### src/rtl/fan_pkg.sv
// Shared types and defaults for the two-stage lead/lag fan sequencer.
package fan_pkg;

  localparam int unsigned DEF_DEB_CYCLES = 4;
  localparam int unsigned DEF_MIN_ON     = 20;
  localparam int unsigned DEF_STAGE_DLY  = 8;

  localparam logic [1:0] S_IDLE  = 2'd0;
  localparam logic [1:0] S_LEAD  = 2'd1;
  localparam logic [1:0] S_STAGE = 2'd2;
  localparam logic [1:0] S_BOTH  = 2'd3;

  typedef enum logic [1:0] {
    IDLE  = S_IDLE,
    LEAD  = S_LEAD,
    STAGE = S_STAGE,
    BOTH  = S_BOTH
  } fan_state_e;

  typedef logic [1:0] demand_t;

  localparam demand_t DEM_NONE = 2'd0;
  localparam demand_t DEM_LOW  = 2'd1;
  localparam demand_t DEM_HIGH = 2'd2;

  // temp38 alone still asks for full cooling; a dead 36 C sensor must not starve the fans
  function automatic demand_t demand_of(input logic t36, input logic t38);
    if (t38) return DEM_HIGH;
    if (t36) return DEM_LOW;
    return DEM_NONE;
  endfunction

  function automatic int unsigned sat_dec(input int unsigned v);
    return (v == 0) ? 0 : v - 1;
  endfunction

endpackage

### src/rtl/fan_debounce.sv
// Two-flop synchronizer followed by a consecutive-sample debouncer for one sensor line.
module fan_debounce
  import fan_pkg::*;
#(
  parameter int unsigned DEB_CYCLES = DEF_DEB_CYCLES
) (
  input  logic clk,
  input  logic rst,
  input  logic din,
  output logic dout
);

  localparam int unsigned CW = $clog2(DEB_CYCLES) + 1;

  logic          meta;
  logic          sync;
  logic [CW-1:0] cnt;

  // cnt tracks how many consecutive synchronized samples disagree with dout
  always_ff @(posedge clk or negedge rst) begin
    if (!rst) begin
      meta <= 1'b0;
      sync <= 1'b0;
      cnt  <= '0;
      dout <= 1'b0;
    end else begin
      meta <= din;
      sync <= meta;
      if (sync == dout) begin
        cnt <= '0;
      end else if (cnt >= CW'(DEB_CYCLES - 1)) begin
        dout <= sync;
        cnt  <= '0;
      end else begin
        cnt <= cnt + CW'(1);
      end
    end
  end

endmodule

### src/rtl/fan_sequencer.sv
// Lead/lag fan sequencer with min-on hold and staged lag start.
// Define FAN_ROTATE_EN to alternate the lead fan on every LEAD->IDLE transition.
module fan_sequencer
  import fan_pkg::*;
#(
  parameter int unsigned DEB_CYCLES = DEF_DEB_CYCLES,
  parameter int unsigned MIN_ON     = DEF_MIN_ON,
  parameter int unsigned STAGE_DLY  = DEF_STAGE_DLY
) (
  input  logic clk,
  input  logic rst,
  input  logic temp36,
  input  logic temp38,
  output logic fan1,
  output logic fan2,
  output logic lead_sel,
  output logic sensor_err
);

  localparam int unsigned MCW = $clog2(MIN_ON) + 1;
  localparam int unsigned SCW = $clog2(STAGE_DLY) + 1;

`ifdef FAN_ROTATE_EN
  localparam logic ROTATE_EN = 1'b1;
`else
  localparam logic ROTATE_EN = 1'b0;
`endif

  logic t36;
  logic t38;

  fan_debounce #(.DEB_CYCLES(DEB_CYCLES)) u_deb36 (
    .clk  (clk),
    .rst  (rst),
    .din  (temp36),
    .dout (t36)
  );

  fan_debounce #(.DEB_CYCLES(DEB_CYCLES)) u_deb38 (
    .clk  (clk),
    .rst  (rst),
    .din  (temp38),
    .dout (t38)
  );

  fan_state_e     state;
  fan_state_e     state_d;
  demand_t        demand_c;
  logic [MCW-1:0] lead_cnt;
  logic [MCW-1:0] lead_cnt_d;
  logic [MCW-1:0] lag_cnt;
  logic [MCW-1:0] lag_cnt_d;
  logic [SCW-1:0] stage_cnt;
  logic [SCW-1:0] stage_cnt_d;
  logic           lead_sel_d;
  logic           lead_on_d;
  logic           lag_on_d;

  assign demand_c = demand_of(t36, t38);

  // A counter at 1 reaches 0 on this edge, so the switch-off lands exactly on expiry
  always_comb begin
    state_d     = state;
    lead_cnt_d  = MCW'(sat_dec(32'(lead_cnt)));
    lag_cnt_d   = MCW'(sat_dec(32'(lag_cnt)));
    stage_cnt_d = SCW'(sat_dec(32'(stage_cnt)));
    lead_sel_d  = lead_sel;

    case (state)
      IDLE: begin
        if (demand_c != DEM_NONE) begin
          state_d    = LEAD;
          lead_cnt_d = MCW'(MIN_ON);
        end
      end
      LEAD: begin
        if (demand_c == DEM_HIGH) begin
          state_d     = STAGE;
          stage_cnt_d = SCW'(STAGE_DLY);
        end else if (demand_c == DEM_NONE && lead_cnt <= MCW'(1)) begin
          state_d    = IDLE;
          lead_sel_d = lead_sel ^ ROTATE_EN;
        end
      end
      STAGE: begin
        if (demand_c != DEM_HIGH) begin
          state_d = LEAD;
        end else if (stage_cnt <= SCW'(1)) begin
          state_d   = BOTH;
          lag_cnt_d = MCW'(MIN_ON);
        end
      end
      BOTH: begin
        if (demand_c != DEM_HIGH && lag_cnt <= MCW'(1)) begin
          state_d = LEAD;
        end
      end
      default: state_d = IDLE;
    endcase

    lead_on_d = (state_d != IDLE);
    lag_on_d  = (state_d == BOTH);
  end

  // Fans are registered from the next state so they move on the same edge as the FSM
  always_ff @(posedge clk or negedge rst) begin
    if (!rst) begin
      state      <= IDLE;
      lead_cnt   <= '0;
      lag_cnt    <= '0;
      stage_cnt  <= '0;
      lead_sel   <= 1'b0;
      fan1       <= 1'b0;
      fan2       <= 1'b0;
      sensor_err <= 1'b0;
    end else begin
      state      <= state_d;
      lead_cnt   <= lead_cnt_d;
      lag_cnt    <= lag_cnt_d;
      stage_cnt  <= stage_cnt_d;
      lead_sel   <= lead_sel_d;
      fan1       <= lead_sel ? lag_on_d  : lead_on_d;
      fan2       <= lead_sel ? lead_on_d : lag_on_d;
      sensor_err <= sensor_err | (t38 & ~t36);
    end
  end

endmodule

### config.mk
export PLATFORM = ihp-sg13g2
export DESIGN_NAME = fan_sequencer
export DESIGN_NICKNAME = d
export VERILOG_FILES = /design/src/rtl/fan_pkg.sv /design/src/rtl/fan_debounce.sv /design/src/rtl/fan_sequencer.sv
export SDC_FILE = /design/constraint.sdc
export NUM_CORES = 1
export LEC_CHECK = 0
export ABC_AREA = 1
export BUFFER_PORTS_ARGS = -buffer_cell sg13g2_buf_2
export CAP_MARGIN = 20
export CORE_MARGIN = 20
export CORE_UTILIZATION = 30
export CTS_BUF_LIST = sg13g2_buf_8 sg13g2_buf_16
export DETAILED_ROUTE_END_ITERATION = 8
export MAX_ROUTING_LAYER = Metal4
export PLACE_DENSITY_LB_ADDON = 0.1
export SLEW_MARGIN = 20
export SYNTH_ARGS = -nofsm -noshare
export SYNTH_HDL_FRONTEND = slang
export SYNTH_HIERARCHICAL = 1
export SYNTH_SLANG_ARGS = --single-unit
export TNS_END_PERCENT = 5
### constraint.sdc
create_clock -name clk -period 1.3 [get_ports clk]
set_clock_uncertainty 0.05 [all_clocks]
set_input_delay 0.13 -clock clk [delete_from_list [all_inputs] [get_ports clk]]
set_output_delay 0.13 -clock clk [all_outputs]
set_load 0.01 [all_outputs]
# ---- Word level (Yosys, flattened, before mapping)
# Cells that the tools add are included.
dict set report totals {
  output_inout_bits 4
  in_bits 4
  regBits 33
}
dict set report op_classes {
  n_addsub 5
  n_mux 28
  eq_ne 8
  reduce_logical 11
  bitwise_logic 5
  n_lt_le_gt_ge 5
}
# op n
set ops {}
lappend ops {{two-way mux 6 bit} 7}
lappend ops {{two-way mux 2 bit} 10}
lappend ops {{<= comparator 6 x 1 -> 1 bit (second input constant)} 2}
lappend ops {{logical NOT 6 bit} 2}
lappend ops {{two-way mux 3 bit} 4}
lappend ops {{two-way mux 4 bit} 3}
lappend ops {{subtractor 6 x 1 -> 6 bit (second input constant)} 2}
lappend ops {{== test 2 bit (second input constant)} 4}
lappend ops {{case mux 2 bit (4 select lines)} 1}
lappend ops {{adder 3 x 1 -> 3 bit (second input constant)} 2}
lappend ops {{>= comparator 3 x 2 -> 1 bit (second input constant)} 2}
lappend ops {{<= comparator 4 x 1 -> 1 bit (second input constant)} 1}
lappend ops {{logical NOT 2 bit} 2}
lappend ops {{logical NOT 4 bit} 1}
lappend ops {{AND reduction 2 bit} 2}
lappend ops {{nonzero test 2 bit} 2}
lappend ops {{subtractor 4 x 1 -> 4 bit (second input constant)} 1}
lappend ops {{two-way mux 1 bit} 3}
lappend ops {{NOT 1 bit} 3}
lappend ops {{== test 1 bit} 2}
lappend ops {{== test 2 x 1 -> 1 bit (second input constant)} 1}
lappend ops {{logical AND 1 bit} 2}
lappend ops {{inequality test 2 bit (second input constant)} 1}
lappend ops {{bitwise AND 1 bit} 1}
lappend ops {{OR 1 bit} 1}

# ---- Depth between registers and ports, before layout
# Gate-level depths: netlist of the first run.
dict set report logic_depth {
  word_depth 10
  depth_mapped 6
  depth_no_buf 6
}

# ---- Cells and area by module
# Netlist of the first run, hierarchy kept.
# module seq_area_each_um2 area_per_inst_um2 instances cells_per_inst
set modules_own_cells {}
lappend modules_own_cells {fan_sequencer 1028.8 1720.1 1 101}
lappend modules_own_cells {fan_debounce 244.9 319.3 2 13}

# ---- Worst setup path after synthesis of the first run
# No wires, ideal clock.
dict set report synth_path {
  path_type {reg-to-reg}
  start {register lead_cnt[0]}
  end {register lead_cnt[4]}
  path_stages_with_launch 6
  setup_ps 119
  arrival_ps 652
  path_slack_ps 479
  path_cell_list {dfrbpq_1 nor2_2 nand2_2 or2_2 xnor2_1 a21o_1}
}
dict set report synth_between {
  elab_chain_cells 4
  elab_cells_between_ends 5
  cone_classes {add/sub (1); mux (3); reduce/logical (1)}
}
# item line
set synth_lines {}
lappend synth_lines {{start: declaration} fan_sequencer.sv:49} ;# logic [MCW-1:0] lead_cnt;
lappend synth_lines {{start signal: assignment} fan_sequencer.sv:118} ;# lead_cnt <= lead_cnt_d;
lappend synth_lines {{subtractor 6 x 1 -> 6 bit or logical NOT 6 bit (tied branches)} fan_pkg.sv:34} ;# return (v == 0) ? 0 : v - 1;
lappend synth_lines {{two-way mux 6 bit *} fan_pkg.sv:34}
lappend synth_lines {{two-way mux 6 bit} fan_sequencer.sv:71} ;# if (demand_c != DEM_NONE) begin
lappend synth_lines {{two-way mux 6 bit *} fan_sequencer.sv:69} ;# case (state)
lappend synth_lines {{named net lead_cnt_d[4]} fan_sequencer.sv:50} ;# logic [MCW-1:0] lead_cnt_d;
# The timed path passes the listed nets; every way through them passes the cells marked *.
# A chain may end at the register's enable or synchronous reset.

# ---- Worst setup path in the final report of the first run
dict set report layout_path {
  start {register u_deb38.dout}
  end {register fan1}
}
dict set report layout_between {
  elab_chain_cells 8
  elab_cells_between_ends 15
  cone_classes {eq/ne (2); mux (8); reduce/logical (5)}
}
# item line
set layout_lines {}
lappend layout_lines {{start: declaration} fan_debounce.sv:10} ;# output logic dout
lappend layout_lines {{start signal: assignment} fan_debounce.sv:32} ;# dout <= sync;
lappend layout_lines {{two-way mux 1 bit *} fan_pkg.sv:28} ;# if (t38) return DEM_HIGH;
lappend layout_lines {{two-way mux 2 bit *} fan_pkg.sv:29} ;# if (t36) return DEM_LOW;
lappend layout_lines {{logical NOT 2 bit} fan_sequencer.sv:80} ;# end else if (demand_c == DEM_NONE && lead_cnt <= MCW'(1)) begin
lappend layout_lines {{logical AND 1 bit} fan_sequencer.sv:80}
lappend layout_lines {{two-way mux 2 bit} fan_sequencer.sv:80}
lappend layout_lines {{two-way mux 2 bit} fan_sequencer.sv:77} ;# if (demand_c == DEM_HIGH) begin
lappend layout_lines {{case mux 2 bit (4 select lines) *} fan_sequencer.sv:69}
lappend layout_lines {{nonzero test 2 bit *} fan_sequencer.sv:101} ;# lead_on_d = (state_d != IDLE);
lappend layout_lines {{named net lead_on_d} fan_sequencer.sv:56} ;# logic lead_on_d;
lappend layout_lines {{end signal: assignment} fan_sequencer.sv:122} ;# fan1 <= lead_sel ? lag_on_d : lead_on_d;
lappend layout_lines {{end: declaration} fan_sequencer.sv:14} ;# output logic fan1,
# Marked as above.

==> reports/metrics.yaml, run 1 <==
status: "completed"
nets: 155
drive_above_1_share: 0.147
p_seq_frac: 0.575
die_height_um: 129
grt_start_max_net_pins: 9
area_growth_pct: 14.5
final_cell_mix: "dfrbpq_1, nand2_1, nor2_1"
portBuffers: 6
ys_seq_area_frac: 0.644
place_congestion: 0.598
syn_inst: 127
ios: 8
dp_hpwl_mm: 2.27
grt_antenna_before_repair: 0
fmax_mhz: 1070
cts_max_level: 3
dp_slack_ps: 347
tns_ps: 0
die_x_um: 129
end_kind: "flip-flop"
synthFlopType: "dfrbpq_1"
whs_endpoint: "u_deb36/sync"
core_area_um2: 7340
cts.repair.resized: 0
synth-compound-area-share: 0.0669
yosysUniqueCellTypes: 22
synth_area_um2: 2360
seqCellArea_um2: 1520
fillers: 477
r2r-start: "u_deb38/dout"
cts_buffers: 9
p_int_uw: 2580
maxCapViolCount: 0
place_area_um2: 2450
fin_crit_sh: 0.722
synth_xor_area_frac: 0.0492
synth_mux_area_frac: 0
grt_usage: 0.0437
combPwrFrac: 0.199
syn_nets: 131
start_util: 0.321
avgRoutedWirePerCell_um: 20.5
clk_latency_ps: 170
finalHoldViolCount: 0
yosys_warnings: 5
routed-via-count: 848
post_drt_via_cell_ratio: 5.65
synth_comb_area_leader: "simple AND/OR/NAND/NOR gates"
cts.path.max_buffers: 2
tap_cells: 0
tritoncts: "built"
rr_worst_depth: 4
hold_class: "reg2reg"
final_common_cell: "dfrbpq_1"
cts_setup_buffers: 0
grt_pass1_wl_mm: 5.28
cts_root_buf: "buf_8"
antenna-diode-count: 0
synth-simple-area-share: 0.206
overflow: 0
die_area_um2: 16600
multiInputGateArea_um2: 760
setup_violations: 0
sw_frac_of_total: 0.233
final_antenna_net_count: 0
final_area_um2: 2700
rsz0062_at_grt: "no"
p_switching_uw: 786
drc: 0
worstPathRequired_ps: 1290
finalWorstSetupSlack_ps: 361
hold-path-cell-count: 0
p_leak_uw: 0.301
drt_iter0_drc: 35
path_max_fanout: 6
period_needed_ps: 939
hp-start: "u_deb36/meta"
first_pass_iters: 3
powerDensity_nw_per_um2: 1250
worstMarginPinSlew_ps: 224
clkTransAtPathRegs_ps: 20
grt_pass1_vias: 902
cp-start-kind: "flip-flop"
p_clk_frac: 0.226
yosys_register_bits: 31
worst_hold_slack_ps: 144
vdd_drop_max_v: 0.00943
cts_sinks: 31
finalMaxSlewViolations: 0
r2r_end: "fan1"
wirelength_mm: 3.08
reg2reg_slack_ps: 360
slew_headroom: 0.911
arrival_ps: 930
syn_avg_cell_area_um2: 18.6
crit_type: "reg2reg"
rows: 22
drv_fanout: 0
power.total_uw: 3370
[synthesized netlist by cell type, types with 2 or more instances]
| library cell | instances | share of area |
|---|---|---|
| nand2b_1 | 2 | 0.0077 |
| dfrbpq_1 | 31 | 0.64 |
| inv_1 | 12 | 0.028 |
| nand3_1 | 6 | 0.023 |
| o21ai_1 | 7 | 0.027 |
| nand2_1 | 21 | 0.065 |
| a21o_1 | 2 | 0.011 |
| nor3_1 | 2 | 0.0077 |
| nor2_1 | 18 | 0.055 |
| a21oi_1 | 6 | 0.023 |
| xnor2_1 | 8 | 0.049 |
| nand2_2 | 2 | 0.0092 |
[stage by stage]
stage,util,std cells
5_1_grt,0.368,150
4_1_cts,0.368,150
2_1_floorplan,-,127
3_3_place_gp,0.333,138
3_5_place_dp,0.333,138
6_report,0.368,150
[cell families (layout without fill, tap and decap cells)]
family | count (synthesis) | count (layout)
XOR/XNOR | 8 | 8
AND/OR/NAND/NOR | 58 | 58
flip-flops | 31 | 31
buffers and inverters | 13 | 36
other | 1 | 1
AO/OA/AOI/OAI | 16 | 16
[how the worst max path moves through the flow]
stage / startpoint / end / depth (start not counted)
3_5_place_dp: u_deb38/dout / fan1 / 4
2_1_floorplan: lead_cnt[0] / lead_cnt[4] / 5
3_3_place_gp: u_deb38/dout / fan1 / 4
4_1_cts: u_deb38/dout / fan1 / 4
5_1_grt: u_deb38/dout / fan1 / 4
6_report: u_deb38/dout / fan1 / 4
[area by class of cell]
cell class | instances | area share
tie cells | 1 | 0.00269
multi-input cells | 82 | 0.282
clock inverters | 1 | 0.00202
inverters | 12 | 0.0242
flip-flops and latches | 31 | 0.562
clock buffers | 9 | 0.0786
repair buffers | 14 | 0.0484
[what timing repair did]
action	4_1_cts	5_1_grt
hold buffers	2	0
endpoints found under the hold margin	2	0
endpoints found under the setup margin	0	0
[power groups by stage]
stage | sequential (uW) | clock [uW] | combinational (uW)
floorplan | 1910 | 0 | 530
global placement | 1940 | 0 | 664
detailed placement | 1950 | 0 | 674
CTS | 1940 | 784 | 680
global route | 1970 | 828 | 764
finish | 1940 | 762 | 670
[sequential cells by signal, indices dropped and copies added (netlist names)]
signal / flops
u_deb38/dout: 1
u_deb36/cnt: 2
stage_cnt: 4
fan2: 1
lead_cnt: 6
state: 2
sensor_err: 1
fan1: 1
u_deb38/sync: 1
u_deb38/meta: 1
u_deb36/dout: 1
u_deb36/meta: 1
u_deb36/sync: 1
lag_cnt: 6
u_deb38/cnt: 2
[critical path, stage by stage (launching register included)]
cell,delay (ps)
dfrbpq_1,230
nor2_1,110
nor2b_1,110
nor3_1,200
nand3_1,110
[layer usage]
layer / share of wire / routed length, um / global-route usage
Metal3: 0.44 / 1350 / 0.0512
Metal5: 0 / 0 / -
Metal2: 0.54 / 1670 / 0.0739
Metal4: 0.016 / 48 / 0.00347
No activity file was read; power rests on OpenSTA's default activity.
==> inputs of run 2 (changes only) <==
==> constraint.sdc (replaced) <==
create_clock -name clk -period 0.9 [get_ports clk]
set_clock_uncertainty 0.05 [all_clocks]
set_input_delay 0.09 -clock clk [delete_from_list [all_inputs] [get_ports clk]]
set_output_delay 0.09 -clock clk [all_outputs]
set_load 0.01 [all_outputs]
==> reports/metrics.yaml, run 2 (synthesis gave the netlist of run 1 again) <==
status: "completed"
cp-start-kind: "flip-flop"
drt_iter0_drc: 31  # -11%
period_needed_ps: 867  # -71.8 ps
drv_fanout: 0  # unchanged
arrival_ps: 870  # -60 ps
worstMarginPinSlew_ps: 186  # -38.0 ps
path_max_fanout: 3  # -3
final_antenna_net_count: 0  # unchanged
dp_slack_ps: 24.2  # -323 ps
tns_ps: 0  # unchanged
core_area_um2: 7340  # unchanged
grt_usage: 0.0414  # -0.00227
drc: 0  # unchanged
rsz0062_at_grt: "yes"
p_leak_uw: 0.297  # -1.1%
tap_cells: 0  # unchanged
powerDensity_nw_per_um2: 1780  # +43%
crit_type: "reg2reg"
end_kind: "flip-flop"
grt_pass1_vias: 918  # +1.8%
area_growth_pct: 17.5
avgRoutedWirePerCell_um: 19.0  # -7.3%
finalWorstSetupSlack_ps: 33.1  # -328 ps
worstPathRequired_ps: 900  # -390 ps
start_util: 0.321  # unchanged
cts_buffers: 9  # unchanged
timing.critical_path.buf_inv: 0  # unchanged
power.total_uw: 4950  # +47%
first_pass_iters: 4  # +1
slew_headroom: 0.926  # +0.0152
fin_crit_sh: 0.963  # +0.241
die_height_um: 129  # unchanged
dp_hpwl_mm: 2.24  # -1.5%
drive_above_1_share: 0.185  # +0.0380
maxCapViolCount: 0  # unchanged
clk_latency_ps: 170  # about the same
overflow: 0  # unchanged
place_congestion: 0.597  # -0.18%
cpPeakStageDelay_ps: 200  # -30 ps
grt_pass1_wl_mm: 5.04  # -4.5%
vdd_drop_max_v: 0.0140  # +48%
cts.path.max_buffers: 2  # unchanged
fillers: 470  # -1.5%
final_common_cell: "dfrbpq_1"
rr_worst_depth: 5  # +1
reg2reg_slack_ps: 30  # -330 ps
post_drt_via_cell_ratio: 5.51  # -2.5%
finalMaxSlewViolations: 0  # unchanged
r2r-start: "lead_cnt[1]"
finalHoldViolCount: 0  # unchanged
cpLargestDelayFamily: "simple AND/OR/NAND/NOR gates"
wirelength_mm: 2.99  # -2.9%
r2r_end: "lead_cnt[4]"
hold_class: "in2async"
die_area_um2: 16600  # unchanged
grt_start_max_net_pins: 9  # unchanged
fmax_mhz: 1150  # +8.3%
ios: 8  # unchanged
antenna-diode-count: 0  # unchanged
cts_root_buf: "buf_8"
clkTransAtPathRegs_ps: 20  # about the same
tritoncts: "built"
worstPathCellList: "nor2_2 -> nand2_2 -> or2_2 -> xnor2_1 -> a21o_1"
cts_sinks: 31  # unchanged
setup_violations: 0  # unchanged
reg_top3: "lag_cnt: 6 flops, lead_cnt: 6 flops, stage_cnt: 4 flops"
cts_max_level: 3  # unchanged
portBuffers: 6  # unchanged
worst_hold_slack_ps: 94.5  # -49.4 ps
slowest_stage: "dfrbpq_1"
rows: 22  # unchanged
nets: 162  # +4.5%
grt_antenna_before_repair: 0  # unchanged
final_cell_mix: "dfrbpq_1, nand2_1, nor2_1"
die_x_um: 129  # unchanged
routed-via-count: 865  # +2.0%
run 2: cell types whose count changed in the layout (fill, tap and decap cells not counted):
cell and change:
nor2_1 -1, nor2b_2 +1, nor2b_1 -1, nor3_2 +1
buf_2 +4, buf_1 +3, nor3_1 -1, nor2_2 +1
run 2: layout make-up:
class / instances / area (um2) / area share
clock inverters: 1 / 5.44 / 0.00196
repair buffers: 21 / 189 / 0.0681
flip-flops and latches: 31 / 1520 / 0.548
tie cells: 1 / 7.26 / 0.00262
clock buffers: 9 / 212 / 0.0766
inverters: 12 / 65.3 / 0.0236
multi-input cells: 82 / 775 / 0.279
run 2: metal layers:
layer,routed length (um),GRT usage,vias to the layer above
Metal5,0,-,-
Metal4,15,0,0
Metal1,-,-,497
Metal3,1350,0.0501,2
Metal2,1620,0.0713,366
run 2: metrics by stage:
step / area (um2) / cells / util
2_1_floorplan: 2360 / 127 / -
3_3_place_gp: 2490 / 142 / 0.338
3_5_place_dp: 2490 / 142 / 0.338
4_1_cts: 2740 / 154 / 0.373
5_1_grt: 2770 / 157 / 0.377
6_report: 2770 / 157 / 0.377
run 2: how the worst max path moves through the flow:
stage                start     endpoint  slack [ps]  cells after the start
2_1_floorplan  lead_cnt[0]  lead_cnt[4]          80                      5
3_3_place_gp   lead_cnt[4]         fan1          20                      6
5_1_grt        lead_cnt[1]  lead_cnt[4]         -20                      5
4_1_cts        lead_cnt[4]         fan1          20                      6
3_5_place_dp   lead_cnt[4]         fan1          20                      6
6_report       lead_cnt[1]  lead_cnt[4]          30                      5
run 2: repair_timing:
| action | in CTS | in global routing |
|---|---|---|
| endpoints found under the setup margin | 0 | 11 |
| hold buffers | 2 | 0 |
| gates resized for setup | 0 | 3 |
| hold endpoints to repair | 2 | 0 |
| setup buffers | 0 | 3 |
run 2: power breakdown:
| part | internal [uW] | switching [uW] |
|---|---|---|
| registers | 2550 | 199 |
| logic | 500 | 586 |
| clock network | 734 | 374 |
==> inputs of run 3 (changes only) <==
--- a/config.mk
+++ b/config.mk
@@ -8,7 +8,7 @@
 export ABC_AREA = 1
 export BUFFER_PORTS_ARGS = -buffer_cell sg13g2_buf_2
 export CAP_MARGIN = 20
-export CORE_MARGIN = 20
+export CORE_MARGIN = 30
 export CORE_UTILIZATION = 30
 export CTS_BUF_LIST = sg13g2_buf_8 sg13g2_buf_16
 export DETAILED_ROUTE_END_ITERATION = 8
==> reports/metrics.yaml, run 3 (synthesis gave the netlist of run 1 again) <==
clk_latency_ps: 160  # about the same
cp_num_cells: 5  # unchanged
routed-via-count: 871  # +0.69%
place_congestion: 0.580  # -2.9%
grt_start_max_net_pins: 9  # unchanged
p_int_uw: 3830  # +1.2%
tap_cells: 0  # unchanged
die_area_um2: 22100  # +34%
rows: 23  # +4.5%
place_area_um2: 2490  # +0.36%
drive_above_1_share: 0.205  # +0.0203
grt_pass1_wl_mm: 5.26  # +4.4%
sw_frac_of_total: 0.236  # +0.00211
ios: 8  # unchanged
core_area_um2: 7680  # +4.5%
grt_usage: 0.0316  # -0.00980
worstPathCellList: "nor2_2 -> nand2_2 -> or2_2 -> xnor2_1 -> a21o_1"
antenna-diode-count: 0  # unchanged
die_height_um: 149  # +16%
die_x_um: 149  # +16%
power.total_uw: 5020  # +1.5%
dp_slack_ps: 9.60  # -14.6 ps
vdd_drop_max_v: 0.00704  # -50%
nets: 166  # +2.5%
powerDensity_nw_per_um2: 1790  # about the same
final_cell_mix: "dfrbpq_1, nand2_1, nor2_1"
wirelength_mm: 3.30  # +11%
combPwrFrac: 0.224  # +0.004
fmax_mhz: 1130  # -2.1%
cts_root_buf: "buf_8"
finalWorstSetupSlack_ps: 14.9  # -18.2 ps
multiInputGateArea_um2: 782  # +0.94%
period_needed_ps: 885  # +18.2 ps
final_util: 0.366  # -0.0112
p_seq_frac: 0.556  # about the same
dp_cells: 144  # +1.4%
fin_crit_sh: 0.983  # +0.0202
setup_violations: 0  # unchanged
reg_top3: "lag_cnt: 6 flops, lead_cnt: 6 flops, stage_cnt: 4 flops"
p_clk_frac: 0.220  # -0.004
hold_class: "in2async"
dp_hpwl_mm: 2.41  # +7.6%
cts_max_level: 3  # unchanged
p_leak_uw: 0.317  # +6.8%
final_area_um2: 2810  # +1.4%
arrival_ps: 880  # about the same
tritoncts: "built"
end_kind: "flip-flop"
timing.critical_path.buf_inv: 0  # unchanged
worstPathRequired_ps: 900  # about the same
rr_worst_depth: 5  # unchanged
post_drt_via_cell_ratio: 5.41  # -1.8%
grt_antenna_before_repair: 0  # unchanged
worstMarginPinSlew_ps: 217  # +31.6 ps
slowest_stage: "dfrbpq_2"
drc: 0  # unchanged
cts_sinks: 31  # unchanged
drt_iter0_drc: 28  # -9.7%
finalMaxSlewViolations: 0  # unchanged
use_metal2: 0.0553  # -0.0160
p_switching_uw: 1190  # +2.4%
cts.path.max_buffers: 2  # unchanged
start_util: 0.307  # -0.0140
overflow: 0  # unchanged
cpLargestDelayFamily: "simple AND/OR/NAND/NOR gates"
cts_buffers: 9  # unchanged
avgRoutedWirePerCell_um: 20.5  # +7.9%
slew_headroom: 0.913  # -0.0126
final_cells: 161  # +2.5%
seqCellArea_um2: 1530  # +0.48%
reg2reg_slack_ps: 10  # -20 ps
fillers: 490  # +4.3%
crit_type: "reg2reg"
area_growth_pct: 19.2
final_antenna_net_count: 0  # unchanged
grt_pass1_vias: 905  # -1.4%
first_pass_iters: 4  # unchanged
clkTransAtPathRegs_ps: 20  # about the same
portBuffers: 6  # unchanged
finalHoldViolCount: 0  # unchanged
final_common_cell: "dfrbpq_1"
path_max_fanout: 3  # unchanged
use_metal3: 0.0377  # -0.0124
maxCapViolCount: 0  # unchanged
rsz0062_at_grt: "yes"
cp-start-kind: "flip-flop"
busiest_layer: "Metal2"
status: "completed"
cpPeakStageDelay_ps: 190  # about the same
drv_fanout: 0  # unchanged
grt_use_metal4: 0  # unchanged
[run 3: changes by cell type in the layout (fill, tap and decap cells not counted), sizes merged]
cell and delta:
buf +4
[run 3: repair_timing]
action                     4_1_cts  5_1_grt
gates resized for setup          0       10
setup endpoints to repair        0       11
setup buffers                    0        5
hold buffers                     2        0
hold endpoints to repair         2        0
[run 3: power groups by stage]
| stage | Sequential, uW | Combinational (uW) | Clock [uW] |
|---|---|---|---|
| after global routing | 2830 | 1270 | 1200 |
| after global placement | 2770 | 1070 | 0 |
| after CTS | 2760 | 1080 | 1140 |
| after detailed placement | 2780 | 1070 | 0 |
| after floorplan | 2760 | 766 | 0 |
| final | 2790 | 1120 | 1110 |
[run 3: area by class of cell]
type | instances | share of cell area
flip-flops and latches | 31 | 0.543
tie cells | 1 | 0.00258
inverters | 12 | 0.0232
clock inverters | 1 | 0.00194
repair buffers | 25 | 0.0761
multi-input cells | 82 | 0.278
clock buffers | 9 | 0.0755
[run 3: worst paths after layout]
path / end / startpoint
worst max-delay path: lead_cnt[4] / lead_cnt[1]
worst min-delay path: stage_cnt[0] / rst
worst max register to register: lead_cnt[4] / lead_cnt[1]
worst min register to register: u_deb36/sync / u_deb36/meta
max in group asynchronous: u_deb38/cnt[1] / rst
min in group clk: u_deb36/sync / u_deb36/meta
[run 3: per-layer routing]
metal   share of wire  routed length (um)  vias to the layer above
Metal5              0                   0                        -
Metal4          0.012                  41                        0
Metal3           0.44                1450                       11
Metal2           0.55                1810                      362
Metal1              -                   -                      498
[run 3: metrics by stage]
step / TNS, ps / hold WS, ps
3_5_place_dp: 0 / 131
3_3_place_gp: 0 / 131
5_1_grt: -38.2 / 99.1
2_1_floorplan: 0 / 72.2
4_1_cts: 0 / 96.8
6_report: 0 / 93.9
